### src/rtl/pulse_handshake_queue.sv
// Turns single-cycle event pulses into back-to-back four-phase req/ack transactions.
// Pulses that arrive during a transaction are queued, and a sticky flag records any pulse lost at saturation.
module pulse_handshake_queue #(
  parameter int CNT_W = 4,
  parameter int GAP   = 2
) (
  input  logic             clk_slow,
  input  logic             rst,
  input  logic             pulse_in,
  input  logic             ack,
  output logic             req,
  output logic [CNT_W-1:0] pending,
  output logic             overflow,
  input  logic             ovf_clr,
  output logic             busy
);

  localparam logic [1:0] S_IDLE    = 2'd0;
  localparam logic [1:0] S_REQ     = 2'd1;
  localparam logic [1:0] S_RELEASE = 2'd2;
  localparam logic [1:0] S_GAP     = 2'd3;

  localparam logic [CNT_W-1:0] CNT_MAX  = '1;
  localparam logic [CNT_W-1:0] CNT_ONE  = CNT_W'(1);
  localparam logic [7:0]       GAP_LOAD = (GAP > 0) ? 8'(GAP - 1) : 8'd0;

  logic [1:0]       state_reg,    state_next;
  logic [7:0]       gap_cnt_reg,  gap_cnt_next;
  logic [CNT_W-1:0] pending_reg,  pending_next;
  logic             overflow_reg, overflow_next;
  logic             req_reg;
  logic             inc, dec, drop;

  // Handshake sequencer
  always_comb begin
    state_next   = state_reg;
    gap_cnt_next = gap_cnt_reg;
    case (state_reg)
      S_IDLE: begin
        // Holding off while ack is high keeps a stale ack from a reset mid-transaction out of the next cycle
        if ((pending_reg != '0) && !ack) begin
          state_next = S_REQ;
        end
      end
      S_REQ: begin
        if (ack) begin
          state_next = S_RELEASE;
        end
      end
      S_RELEASE: begin
        if (!ack) begin
          if (GAP > 0) begin
            state_next   = S_GAP;
            gap_cnt_next = GAP_LOAD;
          end else begin
            state_next = S_IDLE;
          end
        end
      end
      S_GAP: begin
        if (gap_cnt_reg == 8'd0) begin
          state_next = S_IDLE;
        end else begin
          gap_cnt_next = gap_cnt_reg - 8'd1;
        end
      end
      default: begin
        state_next = S_IDLE;
      end
    endcase
  end

  // Pending-event counter and loss detection
  assign inc = pulse_in;
  assign dec = (state_reg == S_REQ) && ack;

  always_comb begin
    pending_next = pending_reg;
    drop         = 1'b0;
    if (inc && !dec) begin
      if (pending_reg == CNT_MAX) begin
        drop = 1'b1;
      end else begin
        pending_next = pending_reg + CNT_ONE;
      end
    end else if (dec && !inc) begin
      pending_next = pending_reg - CNT_ONE;
    end
  end

  // A drop on the same edge as a clear must leave the flag set
  always_comb begin
    overflow_next = overflow_reg;
    if (drop) begin
      overflow_next = 1'b1;
    end else if (ovf_clr) begin
      overflow_next = 1'b0;
    end
  end

  always_ff @(posedge clk_slow) begin
    if (rst) begin
      state_reg    <= S_IDLE;
      gap_cnt_reg  <= 8'd0;
      pending_reg  <= '0;
      overflow_reg <= 1'b0;
      req_reg      <= 1'b0;
    end else begin
      state_reg    <= state_next;
      gap_cnt_reg  <= gap_cnt_next;
      pending_reg  <= pending_next;
      overflow_reg <= overflow_next;
      req_reg      <= (state_next == S_REQ);
    end
  end

  assign req      = req_reg;
  assign pending  = pending_reg;
  assign overflow = overflow_reg;
  assign busy     = (state_reg != S_IDLE);

endmodule

### config.mk
export PLATFORM = asap7
export DESIGN_NAME = pulse_handshake_queue
export DESIGN_NICKNAME = d
export VERILOG_FILES = /design/src/rtl/pulse_handshake_queue.sv
export SDC_FILE = /design/constraint.sdc
export NUM_CORES = 1
export LEC_CHECK = 0
export BUFFER_PORTS_ARGS = -buffer_cell BUFx2_ASAP7_75t_R
export CORE_MARGIN = 1
export CORE_UTILIZATION = 55
export CORNER = BC
export CTS_CLUSTER_SIZE = 16
export DETAILED_ROUTE_END_ITERATION = 16
export HOLD_SLACK_MARGIN = 8.0
export PLACE_DENSITY_LB_ADDON = 0.15
export SYNTH_ARGS = -nofsm -noshare
export SYNTH_HDL_FRONTEND = slang
export SYNTH_SLANG_ARGS = --single-unit
export TNS_END_PERCENT = 30
### constraint.sdc
# times in ps, capacitances in fF
create_clock -name clk_slow -period 470 [get_ports clk_slow]
set_input_delay 94 -clock clk_slow [delete_from_list [all_inputs] [get_ports clk_slow]]
set_output_delay 94 -clock clk_slow [all_outputs]
set_load 1 [all_outputs]
Word-level counts from Yosys, hierarchy flattened
Index checks and enable logic that the tools add are counted.
- add/subtract/negate cells: 3
- $mul: 0
- divide/modulo/power cells: 0
- order comparisons: 0
- equal/unequal tests: 8
- shift operators: 0
- mux-type cells: 15
- bitwise logic cells: 0
- reductions and logical operators: 16
- operators with widths (cell ; count):
    $mux W8 ; 2
    $pmux W8 S2 ; 1
    $mux W4 ; 3
    $logic_not A8 Y1 ; 1
    $mux W2 ; 4
    $pmux W2 S4 ; 1
    $reduce_bool A2 Y1 ; 4
    $sub A8 B1 Y8 const B ; 1
    $ne A2 B2 Y1 const B ; 3
    $add A4 B1 Y4 const B ; 1
    $eq A2 B1 Y1 const B ; 2
    $eq A2 B2 Y1 const B ; 2
    $eq A4 B4 Y1 const B ; 1
    $logic_and A1 B1 Y1 ; 4
    $mux W1 ; 4
    $reduce_bool A4 Y1 ; 1
    $sub A4 B1 Y4 const B ; 1
    $logic_not A1 Y1 ; 3
    $reduce_and A3 Y1 ; 1
    $logic_not A2 Y1 ; 1
    $reduce_and A2 Y1 ; 1
- flip-flop bits (word level): 16
- latch bits: 0
- RAM bits: 0
- memory bits (read-only): 0
- input bits: 5
- output and inout port bits: 7
- logic and storage cells: 47
- memories: 0

Longest topological paths before layout
Gate-level depths: netlist (run 1).
- depth in word-level cells: 6
- depth in mapped cells: 8
- gate-level depth less buffers: 7

Worst setup path before layout (run 1)
OpenSTA, ideal clock, no wires.
- path type: input to register
- start: input port ack
- end: register pending_reg[2] (netlist: pending[2])
- setup time: 15.1 ps
- data arrival time: 220.0 ps
- required time: 454.9 ps
- path slack: 234.9 ps
- stages on the path: 8
- path through: BUFx2 > NAND2x1 > OA21x2 > FAx1 > INVx1 > OR3x1 > NOR2x1 > OR4x1
- word-level cells in the longest chain between the ends: 5
- ends and longest elaborated chain (what ; RTL line ; text):
    start: declaration ; 10 ; input logic ack,
    $logic_and A1 B1 Y1 (*) ; 75 ; assign dec = (state_reg == S_REQ) && ack;
    $logic_not A1 Y1 ; 80 ; if (inc && !dec) begin
    $logic_and A1 B1 Y1 ; 80 ;
    $ne A2 B2 Y1 (no line) / $reduce_bool A2 Y1 (equally long branches) ; - ;
    $reduce_and A2 Y1 (no line) ; - ;
    end signal: assignment ; 111 ; pending_reg <= pending_next;
    end: declaration ; 29 ; logic [CNT_W-1:0] pending_reg, pending_next;
Every way passes the cells marked *; elsewhere a longest branch is shown, timed or not.
A chain may end at the register's enable or synchronous reset.

Final worst setup path (run 1)
- start: register state_reg[0]
- end: output port busy
- word-level cells in the longest chain between the ends: 1
- ends and longest elaborated chain (what ; RTL line ; text):
    start: declaration ; 27 ; logic [1:0] state_reg, state_next;
    start signal: assignment ; 109 ; state_reg <= state_next;
    $reduce_bool A2 Y1 ; 120 ; assign busy = (state_reg != S_IDLE);
    end: declaration ; 15 ; output logic busy
Every way passes these cells.

==> results of run 1 <==
==> critical path, cell delays in order, from the launching register on <==
cell      delay [ps]
DFFHQNx1          71
NAND2x1           25
BUFx2             18
==> stage by stage <==
step | area, sq um | std cells | utilization | power, mW | worst slack (ps)
floorplan | 15.0 | 128 | - | 0.0988 | 235
global placement | 16.0 | 168 | 0.601 | 0.100 | 229
detailed placement | 16.0 | 168 | 0.601 | 0.101 | 226
CTS | 16.3 | 172 | 0.613 | 0.130 | 229
global route | 16.3 | 172 | 0.613 | 0.133 | 224
finish | 16.3 | 172 | 0.613 | 0.129 | 229
==> synth_stat cells <==
master / number
BUFx4f: 1
OA211x2: 4
AND3x1: 3
OAI21x1: 3
FAx1: 1
OR4x1: 4
OR5x1: 2
INVx1: 17
AO221x1: 1
BUFx6f: 3
OA21x2: 10
BUFx3: 1
OR2x2: 3
OAI22x1: 1
AND4x1: 4
AND4x2: 2
NAND3x1: 1
AO32x1: 1
AND2x2: 6
DFFHQNx1: 16
AO21x1: 5
MAJx2: 1
NAND2x1: 9
NOR2x1: 9
OR3x1: 10
AND5x1: 1
AOI21x1: 5
BUFx2: 4
==> routing by layer <==
| metal | vias up | track usage | share of wire |
|---|---|---|---|
| M1 | 450 | - | - |
| M2 | 590 | 0.144 | 0.40 |
| M3 | 53 | 0.128 | 0.48 |
| M4 | 11 | 0.0197 | 0.080 |
| M5 | 0 | 0.0226 | 0.032 |
| M6 | 0 | 0 | 0 |
| M7 | - | 0 | 0 |
==> placed cells by master (no fill, tap or decap) <==
master / netlist / routed
NAND3x1: 1 / 1
MAJx2: 1 / 1
NAND2x1: 9 / 9
AND4x2: 2 / 2
AO221x1: 1 / 1
OA21x2: 10 / 10
FAx1: 1 / 1
OAI22x1: 1 / 1
AND3x1: 3 / 3
DFFHQNx1: 16 / 16
OR4x1: 4 / 4
OA211x2: 4 / 4
AND5x1: 1 / 1
OAI21x1: 3 / 3
AO32x1: 1 / 1
NOR2x1: 9 / 9
AO21x1: 5 / 5
INVx1: 17 / 17
OR3x1: 10 / 10
AND2x2: 6 / 6
BUFx4f: 1 / 1
AND4x1: 4 / 4
AOI21x1: 5 / 5
OR5x1: 2 / 2
BUFx2: 4 / 14
OR2x2: 3 / 3
==> cell type report <==
cell class,count,area [sq um]
well taps,38,1.11
repair buffers,11,0.802
multi-input cells,86,8.66
clock buffers,4,0.335
flip-flops and latches,16,4.67
inverters,17,0.744
fillers,165,10.3
==> cell families (layout without fill, tap and decap cells) <==
kind of cell / Yosys count / count (layout)
AOI/OAI and AO/OA: 30 / 30
DFF: 16 / 16
buffers and inverters: 26 / 32
adders and majority gates: 2 / 2
and+or+nand+nor: 54 / 54
==> power breakdown <==
part | internal (mW) | switching, mW | total, mW
clock | 0.0138 | 0.0168 | 0.0305
combinational | 0.0172 | 0.0161 | 0.0334
sequential | 0.0567 | 0.00871 | 0.0654
total | 0.0877 | 0.0416 | 0.129
==> final timing paths <==
path / to / from / cells past startpoint / slack, ps
max reg2reg: pending[2]$_SDFFE_PP0P_ / state_reg[1]$_SDFF_PP0_ / 7 / 269
max: busy / state_reg[0]$_SDFF_PP0_ / 2 / 229
min: gap_cnt_reg[3]$_SDFFE_PP0P_ / gap_cnt_reg[3]$_SDFFE_PP0P_ / 2 / 46
min reg2reg: gap_cnt_reg[3]$_SDFFE_PP0P_ / gap_cnt_reg[3]$_SDFFE_PP0P_ / 2 / 46
==> reports/metrics.yaml, run 1 <==
path_clk_slew_ps: 21
worstPathMaxFanout: 15
place.gp.congestion: 0.487
synth_cell_types: 28
drv_cap: 0
worst_setup_path_end_kind: "output pin"
numPortBuffers: 11
fmax_ghz: 4.16
io_pins: 12
worst_ep_arrival_time_ps: 147
grt_pass1_vias: 1077
fin_skew_ps: 2.20
drive_gt1_frac: 0.306
cts_resized: 0
netlist_area_sq_um: 15.0
ir_drop_uv: 3330
die_height_um: 7.22
cts_root_buffer: "BUFx2"
setup_viol: 0
cts.hold.buffers_added: 0
synth_comb_area_leader: "simple AND/OR/NAND/NOR gates"
p_per_area_nw_per_um2: 7930
synth_seq_cells: 16
hold_violations: 0
std_cell_rows: 19
grt_start_max_net_pins: 16
vias_per_cell: 6.42
synth_compound_area_frac: 0.218
cts.htree.levels: 1
avgSynthCellArea_sq_um: 0.117
cts_sinks: 16
grt_pass1_wl_um: 438
cts_tree: "done"
fin_setup_tns_ps: 0
syn-num-nets: 134
synth_fa_ha_area_frac: 0.0224
synth-simple-area-share: 0.337
p_leak_nw: 10.1
wl_m4_um: 20
synth_xor_area_frac: 0
core-area_sq_um: 26.6
clockBufferDepth: 2
maxSlewViolCount: 0
period_share: 0.512
drtIter0Drc: 11
fin_nets: 141
post-cts-setup-buffers: 0
num_antenna_cells: 0
grt.total_usage: 0.0646
ant_nets: 0
wire_per_inst_um: 1.46
slew_headroom: 0.741
dieArea_sq_um: 52.2
synth_area_leader_cell: "DFFHQNx1"
final.min_clock_period_ps: 241
status: "complete, no violations"
crit_required_ps: 376
m2Wirelength_um: 101
grt_setup_unrepaired: "false"
worst_pin_slew_ps: 83.0
die_w_um: 7.22
start_kind: "flop"
initial_core_util: 0.564
largest_reg_flops: 8
synthCells: 128
dpl.hpwl_um: 188
gr-total-overflow: 0
ys_seq_area_frac: 0.311
area_delta_synth_final_pct: 8.74
yosys-top-cells-area: "DFFHQNx1 (31%), OA21x2 (6.8%), OR3x1 (5.8%), NAND2x1 (5.2%), NOR2x1 (5.2%)"
worstSkewPairLatency_ps: 32
vias: 1104
yosysWarnings: 1
synth_top_area_share: 0.311
cts-buffers-inserted: 3
drcViolationCount: 0
drt-pass1-iter-count: 2
hp-class: "flop to flop"
wl_um: 251
crit_type: "flop to output pin"
wl_m3_um: 121
hold_ws_ps: 46.4
Power figures use the tool's default switching activity.
==> run 2, diff against run 1 <==
Settings changed: CORE_UTILIZATION 55 to 52.
Clock period 470 ps to 220 ps, I/O delays scaled along.
==> reports/metrics.yaml, run 2 (same netlist as run 1, synthesis figures left out) <==
initial_core_util: 0.553  # -0.0115
die_w_um: 7.37  # +2.1%
multi_input_area_sq_um: 8.66  # unchanged
grt_pass1_vias: 1036  # -3.8%
r2r_end: "gap_cnt_reg[2]$_SDFFE_PP0P_"
io_pins: 12  # unchanged
vias: 1122  # +1.6%
worstPathMaxFanout: 10  # -5
fin_nets: 146  # +3.5%
m2Wirelength_um: 100  # -0.99%
regToRegSetupSlack_ps: 48  # -221 ps
path_clk_slew_ps: 22  # about the same
drtIter0Drc: 35  # +24
area_delta_synth_final_pct: 11.7
std_cell_rows: 19  # unchanged
worst_pin_slew_ps: 59.9  # -23.1 ps
p_per_area_nw_per_um2: 16900  # +110%
fmax_ghz: 5.35
r2r-start: "gap_cnt_reg[4]$_SDFFE_PP0P_"
n_fill_cell: 167  # +1.2%
cts.hold.buffers_added: 0  # unchanged
hp-class: "input pin to flop"
grt_start_max_net_pins: 14  # -2
crit_type: "flop to output pin"
design_area_sq_um: 16.8  # +2.7%
worst_setup_path_end_kind: "output pin"
start_kind: "flop"
core-area_sq_um: 27.1  # +2.1%
fin_skew_ps: 2.67  # +0.477 ps
die_height_um: 7.37  # +2.1%
numPortBuffers: 11  # unchanged
post-cts-setup-buffers: 0  # unchanged
cts_resized: 0  # unchanged
mostFrequentLayoutCell: "INVx1"
wire_per_inst_um: 1.38  # -5.1%
cts_sinks: 16  # unchanged
drt-pass1-iter-count: 2  # unchanged
seqCellArea_sq_um: 4.67  # unchanged
status: "complete, no violations"
hold_end: "overflow$_SDFFE_PP0P_"
worst_ep_arrival_time_ps: 143  # -4 ps
cp-startpoint: "state_reg[0]$_SDFF_PP0_"
min_path_cells: 3  # +1
ir_drop_uv: 7940  # +140%
hp-start: "ovf_clr"
p_leak_nw: 10.7  # +5.9%
ant_nets: 0  # unchanged
vias_per_cell: 6.34  # -1.2%
wl_m3_um: 119  # -1.7%
worstSkewPairLatency_ps: 33  # about the same
setup_viol: 0  # unchanged
cts_tree: "done"
cts-buffers-inserted: 3  # unchanged
cts_root_buffer: "BUFx2"
final.min_clock_period_ps: 187
grt_setup_unrepaired: "false"
fin_setup_tns_ps: 0  # unchanged
final_cell_mix: "INVx1 (17), DFFHQNx1 (16), BUFx2 (14)"
crit_required_ps: 176  # -200 ps
dieArea_sq_um: 54.3  # +4.2%
hold_violations: 0  # unchanged
num_antenna_cells: 0  # unchanged
period_share: 0.850
dpl_cell_area_sq_um: 16.4  # +2.7%
maxSlewViolCount: 0  # unchanged
gr-total-overflow: 0  # unchanged
wl_um: 245  # -2.4%
drv_cap: 0  # unchanged
reg2reg_depth: 4  # -3
wl_m4_um: 19  # -5.0%
drive_gt1_frac: 0.331  # +0.0250
grt.total_usage: 0.0637  # -0.000861
slew_headroom: 0.813  # +0.0721
cts.htree.levels: 1  # unchanged
clockBufferDepth: 2  # unchanged
grt_pass1_wl_um: 440  # +0.46%
drcViolationCount: 0  # unchanged
place.gp.congestion: 0.488  # +0.27%
largest_reg_flops: 8  # unchanged
dpl.hpwl_um: 185  # -1.8%
-- run 2: report_power, final --
part | total [mW] | internal, mW | switching (mW) | leakage [nW]
Combinational | 0.0869 | 0.0419 | 0.0451 | 7.87
Clock | 0.0656 | 0.0294 | 0.0362 | 0.217
Sequential | 0.130 | 0.121 | 0.00910 | 2.62
Total | 0.283 | 0.192 | 0.0903 | 10.7
-- run 2: critical path: stages (launching register included) --
cell and delay [ps]:
DFFHQNx1 52, BUFx3 27, NAND2x1 15, BUFx2 16
-- run 2: area by class of cell --
class | count | area share
multi-input combinational | 86 | 0.517
clock buffer | 4 | 0.0200
timing repair buffer | 16 | 0.0740
sequential | 16 | 0.279
tap | 38 | 0.0661
inverter | 17 | 0.0444
-- run 2: through the flow --
step / power [mW] / hold slack (ps) / std cells / util / setup slack (ps)
CTS: 0.284 / 28.9 / 177 / 0.617 / 34.1
global placement: 0.221 / 45.9 / 173 / 0.605 / 30.8
detailed placement: 0.221 / 45.4 / 173 / 0.605 / 27.8
floorplan: 0.211 / 43.6 / 128 / - / 34.9
global route: 0.292 / 29.0 / 177 / 0.617 / 27.7
finish: 0.283 / 29.2 / 177 / 0.617 / 32.9
-- run 2: routing by layer --
layer  vias up  track usage  share of wire
M2         606        0.153           0.41
M3          46        0.118           0.49
M7           -            0              0
M1         460            -              -
M5           0       0.0131          0.020
M4          10       0.0279          0.078
M6           0            0              0
-- run 2: worst max-delay path by stage --
stage	to	slack [ps]
3_3_place_gp	pending[2]$_SDFFE_PP0P_	31
6_report	busy	33
2_1_floorplan	pending[2]$_SDFFE_PP0P_	35
5_1_grt	busy	28
3_5_place_dp	pending[2]$_SDFFE_PP0P_	28
4_1_cts	busy	34
==> run 3, diff against run 2 <==
--- a/config.mk
+++ b/config.mk
@@ -14,3 +14,3 @@
 export HOLD_SLACK_MARGIN = 8.0
-export PLACE_DENSITY_LB_ADDON = 0.15
+export PLACE_DENSITY = 0.78
 export SYNTH_ARGS = -nofsm -noshare
==> constraint.sdc (replaced) <==
# times in ps, capacitances in fF
create_clock -name clk_slow -period 220 [get_ports clk_slow]
set_input_delay 22 -clock clk_slow [delete_from_list [all_inputs] [get_ports clk_slow]]
set_output_delay 22 -clock clk_slow [all_outputs]
set_load 1 [all_outputs]
==> reports/metrics.yaml, run 3 (same netlist as run 1, synthesis figures left out) <==
dp.cells: 172  # -0.58%
period_share: 0.826  # -0.0239
worstPathMaxFanout: 7  # -3
fmax_ghz: 5.50  # +2.9%
mostFrequentLayoutCell: "INVx1"
grt.total_usage: 0.0636  # -0.000104
worst_pin_slew_ps: 58.6  # -1.28 ps
multi_input_area_sq_um: 8.66  # unchanged
hp-class: "input pin to flop"
numPortBuffers: 11  # unchanged
largest_reg_flops: 8  # unchanged
cts-buffers-inserted: 3  # unchanged
num_antenna_cells: 0  # unchanged
die_w_um: 7.37  # unchanged
seqCellArea_sq_um: 4.67  # unchanged
hold_ws_ps: 12.9  # -16.3 ps
maxSlewViolCount: 0  # unchanged
worstSkewPairLatency_ps: 32  # about the same
initial_core_util: 0.553  # unchanged
worst_setup_path_end_kind: "flop"
slew_headroom: 0.817  # +0.00400
cts_root_buffer: "BUFx2"
drt-pass1-iter-count: 2  # unchanged
cts.htree.levels: 1  # unchanged
p_per_area_nw_per_um2: 16200  # -4.1%
p_leak_nw: 10.6  # -0.92%
grt_pass1_wl_um: 427  # -3.0%
status: "complete, no violations"
setup_viol: 0  # unchanged
final_cell_mix: "INVx1 (17), BUFx2 (16), DFFHQNx1 (16)"
dpl_cell_area_sq_um: 16.3  # -0.53%
wl_um: 259  # +5.7%
ir_drop_uv: 6340  # -20%
area_delta_synth_final_pct: 11.3
worst_ep_arrival_time_ps: 215  # +72 ps
final.min_clock_period_ps: 182  # -5.27 ps
cts.hold.buffers_added: 2  # +2
fin_nets: 147  # +0.68%
core-area_sq_um: 27.1  # unchanged
crit_type: "flop to flop"
grt_start_max_net_pins: 14  # unchanged
vias: 1140  # +1.6%
finalNonFillerCells: 177  # unchanged
drive_gt1_frac: 0.331  # unchanged
place.gp.congestion: 0.557  # +14%
grt_setup_unrepaired: "false"
design_area_sq_um: 16.7  # -0.35%
drv_cap: 0  # unchanged
wire_per_inst_um: 1.46  # +5.7%
gr-total-overflow: 0  # unchanged
vias_per_cell: 6.44  # +1.6%
cts_sinks: 16  # unchanged
drtIter0Drc: 37  # +5.7%
dieArea_sq_um: 54.3  # unchanged
crit_required_ps: 253  # +77 ps
ant_nets: 0  # unchanged
grt_pass1_vias: 990  # -4.4%
dpl.hpwl_um: 195  # +5.6%
cts_tree: "done"
io_pins: 12  # unchanged
die_height_um: 7.37  # unchanged
clockBufferDepth: 2  # unchanged
fin_skew_ps: 1.99  # -0.685 ps
path_clk_slew_ps: 21  # -2 ps
drcViolationCount: 0  # unchanged
hold_violations: 0  # unchanged
fin_setup_tns_ps: 0  # unchanged
cts_resized: 0  # unchanged
std_cell_rows: 19  # unchanged
n_fill_cell: 156  # -6.6%
post-cts-setup-buffers: 0  # unchanged
start_kind: "flop"
regToRegSetupSlack_ps: 38  # -10 ps
[run 3: layout make-up]
| type | instances | share of cell area |
|---|---|---|
| clock buffers | 3 | 0.0131 |
| inverters | 17 | 0.0445 |
| multi-input cells | 86 | 0.519 |
| flip-flops and latches | 16 | 0.279 |
| well taps | 38 | 0.0664 |
| repair buffers | 17 | 0.0777 |
[run 3: worst max-delay path, stage by stage (launching register included)]
cell and delay [ps]:
DFFHQNx1 56, NAND2x1 22, OA21x2 23, FAx1 20
INVx1 15, OR3x1 15, NOR2x1 7, OR4x1 23
[run 3: routing by layer]
metal | wire length [um] | vias to the layer above | global-route usage | part of all wire
M6 | 0 | 0 | 0 | 0
M4 | 19 | 11 | 0.0192 | 0.073
M5 | 7 | 0 | 0.0220 | 0.027
M7 | 0 | - | 0 | 0
M1 | - | 461 | - | -
M2 | 107 | 609 | 0.156 | 0.41
M3 | 125 | 59 | 0.115 | 0.48
[run 3: metrics by stage]
| stage | power [mW] | util | setup WS [ps] |
|---|---|---|---|
| 4_1_cts | 0.271 | 0.615 | 39.5 |
| 2_1_floorplan | 0.211 | - | 40.7 |
| 3_5_place_dp | 0.220 | 0.602 | 33.0 |
| 6_report | 0.270 | 0.615 | 38.2 |
| 3_3_place_gp | 0.219 | 0.602 | 39.6 |
| 5_1_grt | 0.277 | 0.615 | 30.5 |
[run 3: worst paths after layout]
kind                                                   from                     endpoint  depth (start not counted)
worst min register to register  gap_cnt_reg[3]$_SDFFE_PP0P_  gap_cnt_reg[3]$_SDFFE_PP0P_                          2
worst max-delay path                state_reg[1]$_SDFF_PP0_      pending[2]$_SDFFE_PP0P_                          7
worst min-delay path                                    ack      state_reg[0]$_SDFF_PP0_                          3
worst max register to register      state_reg[1]$_SDFF_PP0_      pending[2]$_SDFFE_PP0P_                          7
[run 3: report_power, final]
part / leakage [nW] / total (mW) / switching (mW) / internal [mW]
clock: 0.130 / 0.0528 / 0.0341 / 0.0187
sequential: 2.62 / 0.133 / 0.0119 / 0.121
combinational: 7.86 / 0.0845 / 0.0434 / 0.0411
total: 10.6 / 0.270 / 0.0893 / 0.181
